`src/rtl/imem_loader_pkg.sv`:
```
// rtl/imem_loader_pkg.sv - shared constants and state encoding for the instruction-memory loader
package imem_loader_pkg;

    localparam int DEPTH_DEF      = 64;
    localparam int AW_DEF         = 6;
    localparam int BYTES_PER_WORD = 4;

    typedef enum logic [2:0] {
        ST_IDLE,
        ST_LOAD,
        ST_CHECK,
        ST_DONE,
        ST_ERROR
    } state_e;

endpackage

```
`src/rtl/imem_loader.sv`:
```
// rtl/imem_loader.sv - packs a counted little-endian byte stream into instruction words, verifies XOR checksum
module imem_loader
    import imem_loader_pkg::*;
#(
    parameter int DEPTH = DEPTH_DEF,
    parameter int AW    = AW_DEF
) (
    input  logic          clk,
    input  logic          rst_n,
    input  logic [7:0]    in_data,
    input  logic          in_valid,
    output logic          in_ready,
    input  logic          start,
    output logic          mem_we,
    output logic [AW-1:0] mem_waddr,
    output logic [31:0]   mem_wdata,
    output logic          cpu_hold,
    output logic          done,
    output logic          error
);

    state_e        state_q, state_d;
    logic [AW:0]   count_q, count_d;
    logic [AW-1:0] word_idx_q, word_idx_d;
    logic [1:0]    byte_cnt_q, byte_cnt_d;
    logic [7:0]    xor_q, xor_d;
    logic [31:0]   word_q, word_d;
    logic          mem_we_q, mem_we_d;
    logic [AW-1:0] mem_waddr_q, mem_waddr_d;
    logic [31:0]   mem_wdata_q, mem_wdata_d;

    logic accept;
    logic byte_last;
    logic word_last;
    logic [31:0] word_shifted;

    // Status outputs are pure state decodes so in_ready never depends on in_valid.
    assign in_ready  = (state_q == ST_IDLE) || (state_q == ST_LOAD) || (state_q == ST_CHECK);
    assign cpu_hold  = (state_q != ST_DONE);
    assign done      = (state_q == ST_DONE);
    assign error     = (state_q == ST_ERROR);
    assign mem_we    = mem_we_q;
    assign mem_waddr = mem_waddr_q;
    assign mem_wdata = mem_wdata_q;

    assign accept       = in_valid && in_ready;
    assign byte_last    = (byte_cnt_q == 2'(BYTES_PER_WORD - 1));
    assign word_last    = ({1'b0, word_idx_q} == (count_q - (AW+1)'(1)));
    assign word_shifted = {in_data, word_q[31:8]};

    always_comb begin
        state_d     = state_q;
        count_d     = count_q;
        word_idx_d  = word_idx_q;
        byte_cnt_d  = byte_cnt_q;
        xor_d       = xor_q;
        word_d      = word_q;
        mem_we_d    = 1'b0;
        mem_waddr_d = mem_waddr_q;
        mem_wdata_d = mem_wdata_q;

        case (state_q)
            ST_IDLE: begin
                if (accept) begin
                    if ((in_data == 8'd0) || (int'(in_data) > DEPTH)) begin
                        state_d = ST_ERROR;
                    end else begin
                        count_d    = in_data[AW:0];
                        word_idx_d = '0;
                        byte_cnt_d = '0;
                        xor_d      = '0;
                        state_d    = ST_LOAD;
                    end
                end
            end
            ST_LOAD: begin
                if (accept) begin
                    word_d     = word_shifted;
                    xor_d      = xor_q ^ in_data;
                    byte_cnt_d = byte_cnt_q + 2'd1;
                    if (byte_last) begin
                        mem_we_d    = 1'b1;
                        mem_waddr_d = word_idx_q;
                        mem_wdata_d = word_shifted;
                        if (word_last) begin
                            state_d = ST_CHECK;
                        end else begin
                            word_idx_d = word_idx_q + AW'(1);
                        end
                    end
                end
            end
            ST_CHECK: begin
                if (accept) begin
                    state_d = (in_data == xor_q) ? ST_DONE : ST_ERROR;
                end
            end
            ST_DONE, ST_ERROR: begin
                if (start) begin
                    state_d = ST_IDLE;
                end
            end
            default: state_d = ST_IDLE;
        endcase
    end

    always_ff @(posedge clk or negedge rst_n) begin
        if (!rst_n) begin
            state_q     <= ST_IDLE;
            count_q     <= '0;
            word_idx_q  <= '0;
            byte_cnt_q  <= '0;
            xor_q       <= '0;
            word_q      <= '0;
            mem_we_q    <= 1'b0;
            mem_waddr_q <= '0;
            mem_wdata_q <= '0;
        end else begin
            state_q     <= state_d;
            count_q     <= count_d;
            word_idx_q  <= word_idx_d;
            byte_cnt_q  <= byte_cnt_d;
            xor_q       <= xor_d;
            word_q      <= word_d;
            mem_we_q    <= mem_we_d;
            mem_waddr_q <= mem_waddr_d;
            mem_wdata_q <= mem_wdata_d;
        end
    end

endmodule

```
`config.mk`:
```
export PLATFORM = ihp-sg13g2
export DESIGN_NAME = imem_loader
export DESIGN_NICKNAME = d
export VERILOG_FILES = /design/src/rtl/imem_loader_pkg.sv /design/src/rtl/imem_loader.sv
export SDC_FILE = /design/constraint.sdc
export NUM_CORES = 1
export LEC_CHECK = 0
export ABC_CLOCK_PERIOD_IN_PS = 1630
export BUFFER_PORTS_ARGS = -buffer_cell sg13g2_buf_2
export CORE_UTILIZATION = 58
export CTS_BUF_LIST = sg13g2_buf_2 sg13g2_buf_4 sg13g2_buf_8
export DETAILED_ROUTE_END_ITERATION = 8
export PLACE_DENSITY = 0.8
export SYNTH_ARGS = -nofsm -noshare
export SYNTH_HDL_FRONTEND = slang
export SYNTH_SLANG_ARGS = --single-unit
```
`constraint.sdc`:
```
create_clock -name clk -period 1.63 [get_ports clk]
set_input_delay 0.2445 -clock clk [delete_from_list [all_inputs] [get_ports clk]]
set_output_delay 0.2445 -clock clk [all_outputs]
set_load 0.01 [all_outputs]
```
==> results of run 1 <==
-- synthesized netlist by cell type --
| cell type | instances | area share, % |
|---|---|---|
| sg13g2_a221oi_1 | 1 | 0.20 |
| sg13g2_and4_1 | 1 | 0.20 |
| sg13g2_nor2_1 | 18 | 1.8 |
| sg13g2_or2_1 | 1 | 0.12 |
| sg13g2_or3_1 | 1 | 0.17 |
| sg13g2_and2_1 | 2 | 0.25 |
| sg13g2_nand2_1 | 33 | 3.3 |
| sg13g2_o21ai_1 | 51 | 6.3 |
| sg13g2_xor2_1 | 9 | 1.8 |
| sg13g2_nor2b_1 | 5 | 0.62 |
| sg13g2_a21oi_2 | 1 | 0.20 |
| sg13g2_buf_4 | 1 | 0.20 |
| sg13g2_nor4_1 | 6 | 0.89 |
| sg13g2_mux2_1 | 53 | 13 |
| sg13g2_nand2b_2 | 1 | 0.20 |
| sg13g2_xnor2_1 | 3 | 0.60 |
| sg13g2_and3_1 | 3 | 0.52 |
| sg13g2_nand2b_1 | 4 | 0.50 |
| sg13g2_nor3_1 | 6 | 0.75 |
| sg13g2_nand3_1 | 5 | 0.62 |
| sg13g2_buf_8 | 4 | 1.3 |
| sg13g2_dfrbpq_1 | 89 | 60 |
| sg13g2_nor2_2 | 2 | 0.30 |
| sg13g2_inv_1 | 18 | 1.3 |
| sg13g2_a21oi_1 | 5 | 0.62 |
| sg13g2_nand3b_1 | 1 | 0.17 |
| sg13g2_buf_1 | 7 | 0.70 |
| sg13g2_a22oi_1 | 6 | 0.89 |
| sg13g2_or4_1 | 3 | 0.60 |
| sg13g2_nor4_2 | 4 | 1.2 |
| sg13g2_nand4_1 | 2 | 0.30 |
| sg13g2_buf_2 | 4 | 0.50 |
-- power by group through the flow --
stage	sequential (mW)	clock (mW)	combinational, mW
finish	4.01	1.30	1.17
global route	4.08	1.42	1.30
CTS	4.02	1.32	1.20
detailed placement	4.05	0	1.19
global placement	4.03	0	1.16
floorplan	4.07	0	0.601
-- cell families after synthesis --
| logic type | Yosys count |
|---|---|
| simple gates | 98 |
| flops | 89 |
| compound gates | 64 |
| mux | 53 |
| buf+inv | 34 |
| xor+xnor | 12 |
-- worst register-to-register path, delay by kind of cell, from the launching register on --
| family | cells | stage delay [ns] |
|---|---|---|
| flops | 1 | 0.24 |
| simple gates | 3 | 0.69 |
| compound gates | 2 | 0.23 |
| xor+xnor | 1 | 0.14 |
-- worst paths after layout --
check                      cells past startpoint                   endpoint  slack [ns]                    from
hold / removal                                 3     state_q[2]$_DFFE_PN0P_        0.11                in_valid
min in group asynchronous                      1       xor_q[1]$_DFFE_PN0P_        0.15                   rst_n
hold reg to reg                                2     word_q[17]$_DFFE_PN0P_        0.30  word_q[17]$_DFFE_PN0P_
setup reg to reg                               6  word_idx_q[3]$_DFFE_PN0P_        0.21  count_q[1]$_DFFE_PN0P_
max in group asynchronous                      3     word_q[10]$_DFFE_PN0P_        0.99                   rst_n
setup / recovery                               6  word_idx_q[3]$_DFFE_PN0P_        0.21  count_q[1]$_DFFE_PN0P_
-- registers in the layout, indices dropped and copies added, names as in the netlist, 2 cells and up --
register and flops:
word_q 24, state_q 3, byte_cnt_q 2, word_idx_q 6, mem_waddr 6, mem_wdata 32
xor_q 8, count_q 7
-- layer usage --
layer | vias up | global-route usage, % | share of wire, %
Metal1 | 1499 | - | -
Metal3 | 80 | 12.82 | 44
Metal5 | - | 0 | 0
Metal2 | 1315 | 21.10 | 52
Metal4 | 0 | 0.06388 | 3.6
-- through the flow --
stage	hold WS, ns	cells	setup slack, ns	cell area (µm²)	util [%]
2_1_floorplan	0.2722	350	0.4053	7303	-
3_3_place_gp	0.2834	429	0.2188	7925	64.64
3_5_place_dp	0.2883	429	0.1731	7925	64.64
4_1_cts	0.1002	453	0.2213	8355	68.15
5_1_grt	0.06941	453	0.09102	8355	68.15
6_report	0.1095	453	0.2093	8355	68.15
-- final cells by class --
cell class / instances / area, µm²
Clock buffer: 17 / 391.9
Clock inverter: 7 / 38.10
Fill cell: 574 / 3905
Inverter: 18 / 97.98
Multi-Input combinational cell: 227 / 2649
Sequential cell: 89 / 4360
Timing Repair Buffer: 95 / 818.3
==> reports/summary.log, run 1 <==
INFO  synthesis      synthesis.area_per_instance=20.87µm²
INFO  critical_path  worst_path_most_repeated_cell=sg13g2_nor4_2
INFO  clock_network  cts.path.max_buffers=2
INFO  die            die_area=21670µm²
INFO  pwr            powerDensity=776.4nW/µm²
INFO  critical_path  crit_path_max_fanout=7
INFO  die            dieHeight=147.2µm
INFO  global_routing vias_in_the_first_global_route=2988
INFO  routing        route.detailed.vias_per_inst=6.389
INFO  sta            maxClockFrequency=0.7039GHz
INFO  sta            final-max-slew-violation-count=0
INFO  sta            final_min_period_over_clock_period=87.16%
INFO  synthesis      synth_compound_area_share=8.246%
INFO  sta            tightest_slew=0.3620ns
INFO  pwr            p_seq_share=61.9%
INFO  sta            grt_setup_unrepaired=no
INFO  placement      post-dp-hpwl=9.300mm
INFO  placement      port_buffers=54
INFO  synthesis      synth-xor-area-share=2.385%
INFO  pwr            ir_drop=6516µV
INFO  pwr            switching_power=1.336mW
INFO  cells_and_area drive_gt1_share=19.21%
INFO  sta            setup_violations=0
INFO  routing        drtIter0Drc=163
INFO  outcome        failed_checks=fanout limit
INFO  clock_network  cts_setup_buffers=0
INFO  routing        vias=2894
INFO  routing        route.detailed.wl_per_inst=27.19µm
INFO  cells_and_area area_growth=14.41%
INFO  clock_network  cts.reportedPaths.clkPinSlew=0.04ns
INFO  sta            relSlewSlack=85.56%
INFO  clock_network  cts-resized-gates=0
INFO  die            std_cell_rows=29
INFO  clock_network  worstSkewPairLatency=0.34ns
INFO  sta            clock_skew=0.005336ns
INFO  min_path       min-delay-path-class=input port to register
INFO  pwr            internal_power=5.151mW
INFO  die            die-width=147.2µm
INFO  routing        wl_metal3=5.462mm
INFO  sta            finalCriticalPeriod=1.421ns
INFO  clock_network  clock_root_buffer=sg13g2_buf_4
INFO  cells_and_area fin_nets=460
INFO  placement      final_weighted_congestion_in_routability_driven_placement=0.5050
INFO  critical_path  setup.worst_path.start_class=register
INFO  routing        remaining_drc_errors=0
INFO  synthesis      main_combinational_cell_family_by_area_after_synthesis=multiplexers
INFO  clock_network  number_of_buffers_inserted_during_clock_tree_synthesis=17
INFO  die            initial_utilization=59.57%
INFO  global_routing grt_max_degree=17
INFO  critical_path  crit_required=1.84ns
INFO  cells_and_area diodes_inserted=0
INFO  synthesis      synth_simple_gate_area_share=12.47%
INFO  synthesis      synthDistinctLibCells=32
INFO  die            tap_cells=0
INFO  synthesis      syn-instance-count=350
INFO  run            maxCapViolations=0
INFO  die            core_area=12260µm²
INFO  clock_network  cts_tree=built
INFO  routing        antenna_violating_nets_post_route=0
INFO  synthesis      cell_area_after_technology_mapping=7303µm²
INFO  critical_path  path_cells=nor4_2 -> xnor2_1 -> a221oi_1 -> nor4_2 -> nor3_1 -> o21ai_1
INFO  critical_path  critical_path.max_stage_delay=0.36ns
INFO  synthesis      yosys_warnings=1
INFO  die            design.portCount=55
INFO  global_routing grt_pass1_wl=19.99mm
INFO  routing        metal2Wirelength=6.415mm
INFO  pwr            clock_power_share=20.0%
INFO  clock_network  clock_tree.htree_level_count=4
INFO  synthesis      synthesis.nets=362
INFO  global_routing antenna_violations_before_repair=0
INFO  pwr            leakagePower=297.2nW
INFO  synthesis      synth_seq_cells=89
INFO  outcome        status=complete, but fails checks
INFO  clock_network  clock_sink_count=89
INFO  routing        wl_metal4=440µm
INFO  pwr            power_switching_share=20.59%
INFO  critical_path  crit_path_top_delay_cell=sg13g2_nor4_2
INFO  critical_path  path_delay_family=simple AND/OR/NAND/NOR gates
INFO  synthesis      register_area_share_after_synthesis=59.70%
INFO  critical_path  timing.critical_path.arrival=1.63ns
INFO  sta            drv_fanout=1
INFO  critical_path  critical_path.n_buffers_inverters=0
INFO  global_routing globalRoute.totalOverflow=0
INFO  pwr            totalPowerFinal=6.487mW
INFO  cells_and_area mostFrequentLayoutCells=sg13g2_dfrbpq_1, sg13g2_buf_2, sg13g2_mux2_1
INFO  critical_path  critPathKind=register to register
INFO  sta            setup-tns-final=0ns
INFO  global_routing gr_util_all_layers=8.252%
INFO  routing        drt-pass1-iter-count=4
INFO  pwr            power.share.combinational=18.1%
INFO  cells_and_area layout.cells.most_common=sg13g2_dfrbpq_1
INFO  routing        wl=12.32mm
INFO  synthesis      synthMuxAreaShare=13.17%
INFO  sta            hold_violations=0
INFO  critical_path  setup.worst_path.end_class=register
INFO  clock_network  ctsHoldBuffers=0
Power figures use the tool's default switching activity.
==> inputs of run 2 (changes only) <==
Settings changed: ABC_CLOCK_PERIOD_IN_PS 1630 to unset, CORE_UTILIZATION 58 to 53.
Clock period 1.63 ns to 1.2 ns, I/O delays scaled along.
==> reports/summary.log, run 2 (synthesis gave the netlist of run 1 again) <==
INFO  critical_path  critical_path.max_stage_delay=0.22ns
INFO  sta            relSlewSlack=87.99%
INFO  pwr            power_switching_share=20.72%
INFO  routing        route.detailed.vias_per_inst=6.149
INFO  pwr            powerDensity=1005nW/µm²
INFO  routing        antenna_violating_nets_post_route=0
INFO  cells_and_area seqCellArea=4371µm²
INFO  critical_path  critPathKind=register to register
INFO  critical_path  crit_path_max_fanout=5
INFO  die            die_area=23220µm²
INFO  cells_and_area diodes_inserted=0
INFO  global_routing gr_util_all_layers=7.984%
INFO  global_routing globalRoute.totalOverflow=0
INFO  global_routing grt_pass1_wl=21.26mm
INFO  clock_network  cts.reportedPaths.clkPinSlew=0.04ns
INFO  die            die-width=152.4µm
INFO  pwr            p_seq_share=60.9%
INFO  critical_path  crit_required=1.42ns
INFO  cells_and_area largest_register_ff_count=32
INFO  critical_path  worst_path_most_repeated_cell=sg13g2_o21ai_1
INFO  sta            fin_hold_ws=0.04463ns
INFO  cells_and_area postLayoutCoreUtil=66.75%
INFO  pwr            switching_power=1.847mW
INFO  clock_network  clock_root_buffer=sg13g2_buf_4
INFO  sta            grt_setup_unrepaired=yes
INFO  placement      final_weighted_congestion_in_routability_driven_placement=0.4987
INFO  die            initial_utilization=54.99%
INFO  clock_network  cts_tree=built
INFO  die            design.portCount=55
INFO  routing        drtIter0Drc=213
INFO  pwr            clock_power_share=19.7%
INFO  run            maxCapViolations=0
INFO  placement      port_buffers=54
INFO  cells_and_area drive_gt1_share=24.03%
INFO  sta            postLayoutSetupSlackWorst=-0.08371ns
INFO  placement      placedInstanceArea=8270µm²
INFO  sta            setup_violations=8
INFO  global_routing grt_max_degree=17
INFO  placement      post-dp-hpwl=10.12mm
INFO  sta            final-max-slew-violation-count=0
INFO  outcome        failed_checks=fanout limit, setup timing
INFO  routing        remaining_drc_errors=0
INFO  routing        route.detailed.wl_per_inst=26.90µm
INFO  cells_and_area finish.instance_area=8865µm²
INFO  clock_network  clock_tree.htree_level_count=4
INFO  cells_and_area fillCellCount=603
INFO  cells_and_area layout.cells.most_common=sg13g2_dfrbpq_1
INFO  critical_path  setup.worst_path.end_class=register
INFO  cells_and_area mostFrequentLayoutCells=sg13g2_dfrbpq_1, sg13g2_buf_2, sg13g2_mux2_1
INFO  critical_path  crit_path_top_delay_cell=sg13g2_or4_1
INFO  sta            hold_violations=0
INFO  sta            maxClockFrequency=0.7790GHz
INFO  die            core_area=13280µm²
INFO  sta            clock_skew=0.005749ns
INFO  sta            drv_fanout=1
INFO  cells_and_area area_growth=21.39%
INFO  routing        wl=13.21mm
INFO  routing        vias=3019
INFO  pwr            ir_drop=11030µV
INFO  outcome        status=complete, but fails checks
INFO  clock_network  number_of_buffers_inserted_during_clock_tree_synthesis=17
INFO  die            std_cell_rows=30
INFO  sta            setup-tns-final=-0.4104ns
INFO  clock_network  cts.path.max_buffers=2
INFO  critical_path  timing.critical_path.arrival=1.50ns
INFO  min_path       min-delay-path-class=input port to register
INFO  pwr            leakagePower=342.2nW
INFO  cells_and_area multi_input_area=2687µm²
INFO  sta            final_min_period_over_clock_period=107.0%
INFO  die            dieHeight=152.4µm
INFO  clock_network  clock_sink_count=89
INFO  routing        drt-pass1-iter-count=4
INFO  critical_path  path_cells=buf_8 -> o21ai_1 -> nand3_1 -> mux2_1 -> or4_1 -> buf_2 -> o21ai_1 -> o21ai_1
INFO  die            tap_cells=0
INFO  clock_network  ctsHoldBuffers=0
INFO  cells_and_area fin_nets=498
INFO  critical_path  setup.worst_path.start_class=register
INFO  clock_network  worstSkewPairLatency=0.34ns
INFO  global_routing vias_in_the_first_global_route=3176
INFO  sta            finalCriticalPeriod=1.284ns
INFO  pwr            power.share.combinational=19.5%
INFO  sta            tightest_slew=0.3012ns
INFO  global_routing antenna_violations_before_repair=0
INFO  pwr            internal_power=7.065mW
run 2: cell count changes in the layout (fill, tap and decap cells not counted), sizes merged:
cell,delta
buf,+38
run 2: final timing paths:
path                       cells after the start  slack (ns)                         to              startpoint
max                                            8       -0.08     state_q[0]$_DFFE_PN0P_  count_q[1]$_DFFE_PN0P_
max in group asynchronous                      3        0.73  mem_wdata[30]$_DFFE_PN0P_                   rst_n
min                                            3        0.04     state_q[0]$_DFFE_PN0P_                in_valid
max reg2reg                                    8       -0.08     state_q[0]$_DFFE_PN0P_  count_q[1]$_DFFE_PN0P_
min in group asynchronous                      1        0.13     word_q[29]$_DFFE_PN0P_                   rst_n
min reg2reg                                    2        0.30     word_q[17]$_DFFE_PN0P_  word_q[17]$_DFFE_PN0P_
run 2: what timing repair did:
item                                    4_1_cts  5_1_grt
pin swaps                                    17       14
endpoints found under the setup margin        8       45
resized for setup                             5       12
setup buffers                                 2        7
run 2: layout make-up:
cell class | instances | area share [%]
clock inverters | 7 | 0.4298
multi-input cells | 227 | 30.31
inverters | 18 | 1.105
repair buffers | 133 | 14.43
flip-flops and latches | 89 | 49.30
clock buffers | 17 | 4.421
run 2: stage by stage:
step	instances	total power, mW	setup WS [ns]
2_1_floorplan	350	6.343	-0.002050
3_3_place_gp	458	7.125	-0.01097
3_5_place_dp	458	7.218	-0.09392
4_1_cts	484	8.977	-0.03382
5_1_grt	491	9.310	-0.1483
6_report	491	8.912	-0.08371
run 2: metal layers:
metal   GRT usage (%)  up-vias  wire length, µm
Metal4              0        0              360
Metal5              0        -                0
Metal1              -     1579                -
Metal2          20.68     1375             7114
Metal3          12.28       65             5733
run 2: worst max-delay path: cells and delay by family (launching register included):
kind                   cells  cell delay, ns
AND/OR/NAND/NOR            2            0.32
AO/OA/AOI/OAI              3            0.29
flip-flops                 1            0.21
buffers and inverters      2            0.19
multiplexers               1            0.16
run 2: power groups by stage:
| stage | sequential, mW | clock, mW | combinational (mW) |
|---|---|---|---|
| global placement | 5.44 | 0 | 1.69 |
| CTS | 5.44 | 1.78 | 1.76 |
| floorplan | 5.53 | 0 | 0.815 |
| finish | 5.42 | 1.75 | 1.74 |
| detailed placement | 5.47 | 0 | 1.75 |
| global route | 5.51 | 1.88 | 1.92 |
==> inputs of run 3 (changes only) <==
Settings changed: PLACE_DENSITY 0.8 to 0.89, REMOVE_ABC_BUFFERS set to 1.
==> reports/summary.log, run 3 (synthesis gave the netlist of run 1 again) <==
INFO  cells_and_area layout.cells.most_common=sg13g2_dfrbpq_1
INFO  routing        antenna_violating_nets_post_route=0
INFO  cells_and_area fin_nets=500
INFO  routing        route.detailed.wl_per_inst=27.95µm
INFO  die            design.portCount=55
INFO  die            core_area=13280µm²
INFO  cells_and_area drive_gt1_share=26.17%
INFO  clock_network  ctsHoldBuffers=0
INFO  routing        drtIter0Drc=291
INFO  routing        vias=3118
INFO  critical_path  worst_setup_path_startpoint=count_q[3]$_DFFE_PN0P_
INFO  routing        drt-pass1-iter-count=4
INFO  die            die_area=23220µm²
INFO  run            maxCapViolations=0
INFO  min_path       timing.hold.worst.start=in_valid
INFO  sta            setup_violations=8
INFO  sta            fin_hold_ws=0.05214ns
INFO  cells_and_area final_cell_count_no_fill=493
INFO  clock_network  cts.reportedPaths.clkPinSlew=0.04ns
INFO  die            tap_cells=0
INFO  routing        remaining_drc_errors=0
INFO  global_routing antenna_violations_before_repair=0
INFO  placement      post-dp-hpwl=10.08mm
INFO  cells_and_area fillCellCount=597
INFO  clock_network  clock_root_buffer=sg13g2_buf_4
INFO  sta            maxClockFrequency=0.7491GHz
INFO  sta            final_min_period_over_clock_period=111.3%
INFO  sta            finalCriticalPeriod=1.335ns
INFO  routing        wl=13.78mm
INFO  cells_and_area largest_register_ff_count=32
INFO  sta            grt_setup_unrepaired=yes
INFO  pwr            ir_drop=11450µV
INFO  sta            setup-tns-final=-0.8337ns
INFO  outcome        status=complete, but fails checks
INFO  sta            tightest_slew=0.2296ns
INFO  clock_network  cts.path.max_buffers=2
INFO  cells_and_area postLayoutCoreUtil=67.05%
INFO  sta            hold_violations=0
INFO  pwr            leakagePower=343.3nW
INFO  placement      dp.cells=463
INFO  die            initial_utilization=54.99%
INFO  clock_network  worstSkewPairLatency=0.33ns
INFO  clock_network  cts_tree=built
INFO  cells_and_area mostFrequentLayoutCells=sg13g2_dfrbpq_1, sg13g2_buf_2, sg13g2_mux2_1
INFO  clock_network  clock_tree.htree_level_count=4
INFO  die            dieHeight=152.4µm
INFO  critical_path  crit_path_max_fanout=4
INFO  critical_path  crit_required=1.42ns
INFO  critical_path  timing.critical_path.arrival=1.55ns
INFO  sta            final-max-slew-violation-count=0
INFO  clock_network  clock_sink_count=89
INFO  global_routing globalRoute.totalOverflow=0
INFO  routing        route.detailed.vias_per_inst=6.325
INFO  die            std_cell_rows=30
INFO  sta            clock_skew=0.004072ns
INFO  clock_network  number_of_buffers_inserted_during_clock_tree_synthesis=17
INFO  pwr            powerDensity=1005nW/µm²
INFO  cells_and_area area_growth=21.94%
INFO  cells_and_area diodes_inserted=0
INFO  min_path       min-delay-path-class=input port to register
INFO  sta            drv_fanout=1
INFO  critical_path  startpoint_of_the_worst_register_to_register_path=count_q[3]$_DFFE_PN0P_
INFO  critical_path  setup.worst_path.end_class=register
INFO  critical_path  critPathKind=register to register
INFO  sta            postLayoutSetupSlackWorst=-0.1350ns
INFO  placement      port_buffers=54
INFO  global_routing grt_pass1_wl=21.41mm
INFO  critical_path  setup.worst_path.start_class=register
INFO  global_routing vias_in_the_first_global_route=3139
INFO  outcome        failed_checks=fanout limit, setup timing
INFO  placement      pre_cts_ws=-0.1766ns
INFO  die            die-width=152.4µm
INFO  global_routing grt_max_degree=17
INFO  sta            relSlewSlack=90.84%
INFO  placement      final_weighted_congestion_in_routability_driven_placement=0.5148
INFO  global_routing gr_util_all_layers=7.980%
run 3: critical path, stage by stage (launching register included):
cell and delay [ns]:
sg13g2_dfrbpq_2 0.20, sg13g2_xnor2_1 0.12, sg13g2_buf_1 0.11, sg13g2_nand3_1 0.10, sg13g2_mux2_1 0.16, sg13g2_or4_1 0.25, sg13g2_buf_4 0.10, sg13g2_a22oi_1 0.11
sg13g2_o21ai_1 0.06
run 3: per-stage QoR:
stage,total power [mW],area [µm²]
2_1_floorplan,6.305,7107
3_3_place_gp,7.105,8290
3_5_place_dp,7.205,8290
4_1_cts,8.994,8773
5_1_grt,9.341,8905
6_report,8.947,8905
run 3: path summary, 6_finish.rpt:
kind | endpoint | slack [ns] | cells past startpoint
worst max-delay path | word_idx_q[3]$_DFFE_PN0P_ | -0.14 | 8
worst min-delay path | state_q[0]$_DFFE_PN0P_ | 0.05 | 3
worst max register to register | word_idx_q[3]$_DFFE_PN0P_ | -0.14 | 8
worst min register to register | word_q[23]$_DFFE_PN0P_ | 0.31 | 2
max in group asynchronous | byte_cnt_q[0]$_DFFE_PN0P_ | 0.72 | 3
min in group asynchronous | mem_wdata[5]$_DFFE_PN0P_ | 0.09 | 1
run 3: report_power, final:
part | internal [mW] | switching (mW)
clock | 1.02 | 0.744
sequential | 5.10 | 0.321
combinational | 0.940 | 0.815
total | 7.07 | 1.88
run 3: what timing repair did:
item | in CTS | in global routing
setup buffers | 2 | 4
endpoints found under the setup margin | 9 | 39
pin swaps | 14 | 12
resized for setup | 9 | 19
run 3: cell type report:
type	count	area (µm²)	area share (%)
Multi-Input combinational cell	227	2713	30.46
Timing Repair Buffer	135	1295	14.55
Sequential cell	89	4369	49.06
Clock inverter	7	38.10	0.4279
Inverter	18	97.98	1.100
Clock buffer	17	391.9	4.401
run 3: routing by layer:
| metal | vias to the layer above | track usage, % | routed length, µm |
|---|---|---|---|
| Metal1 | 1578 | - | - |
| Metal2 | 1445 | 21.82 | 7790 |
| Metal3 | 95 | 11.31 | 5426 |
| Metal4 | 0 | 0.1177 | 562 |
| Metal5 | - | 0 | 0 |
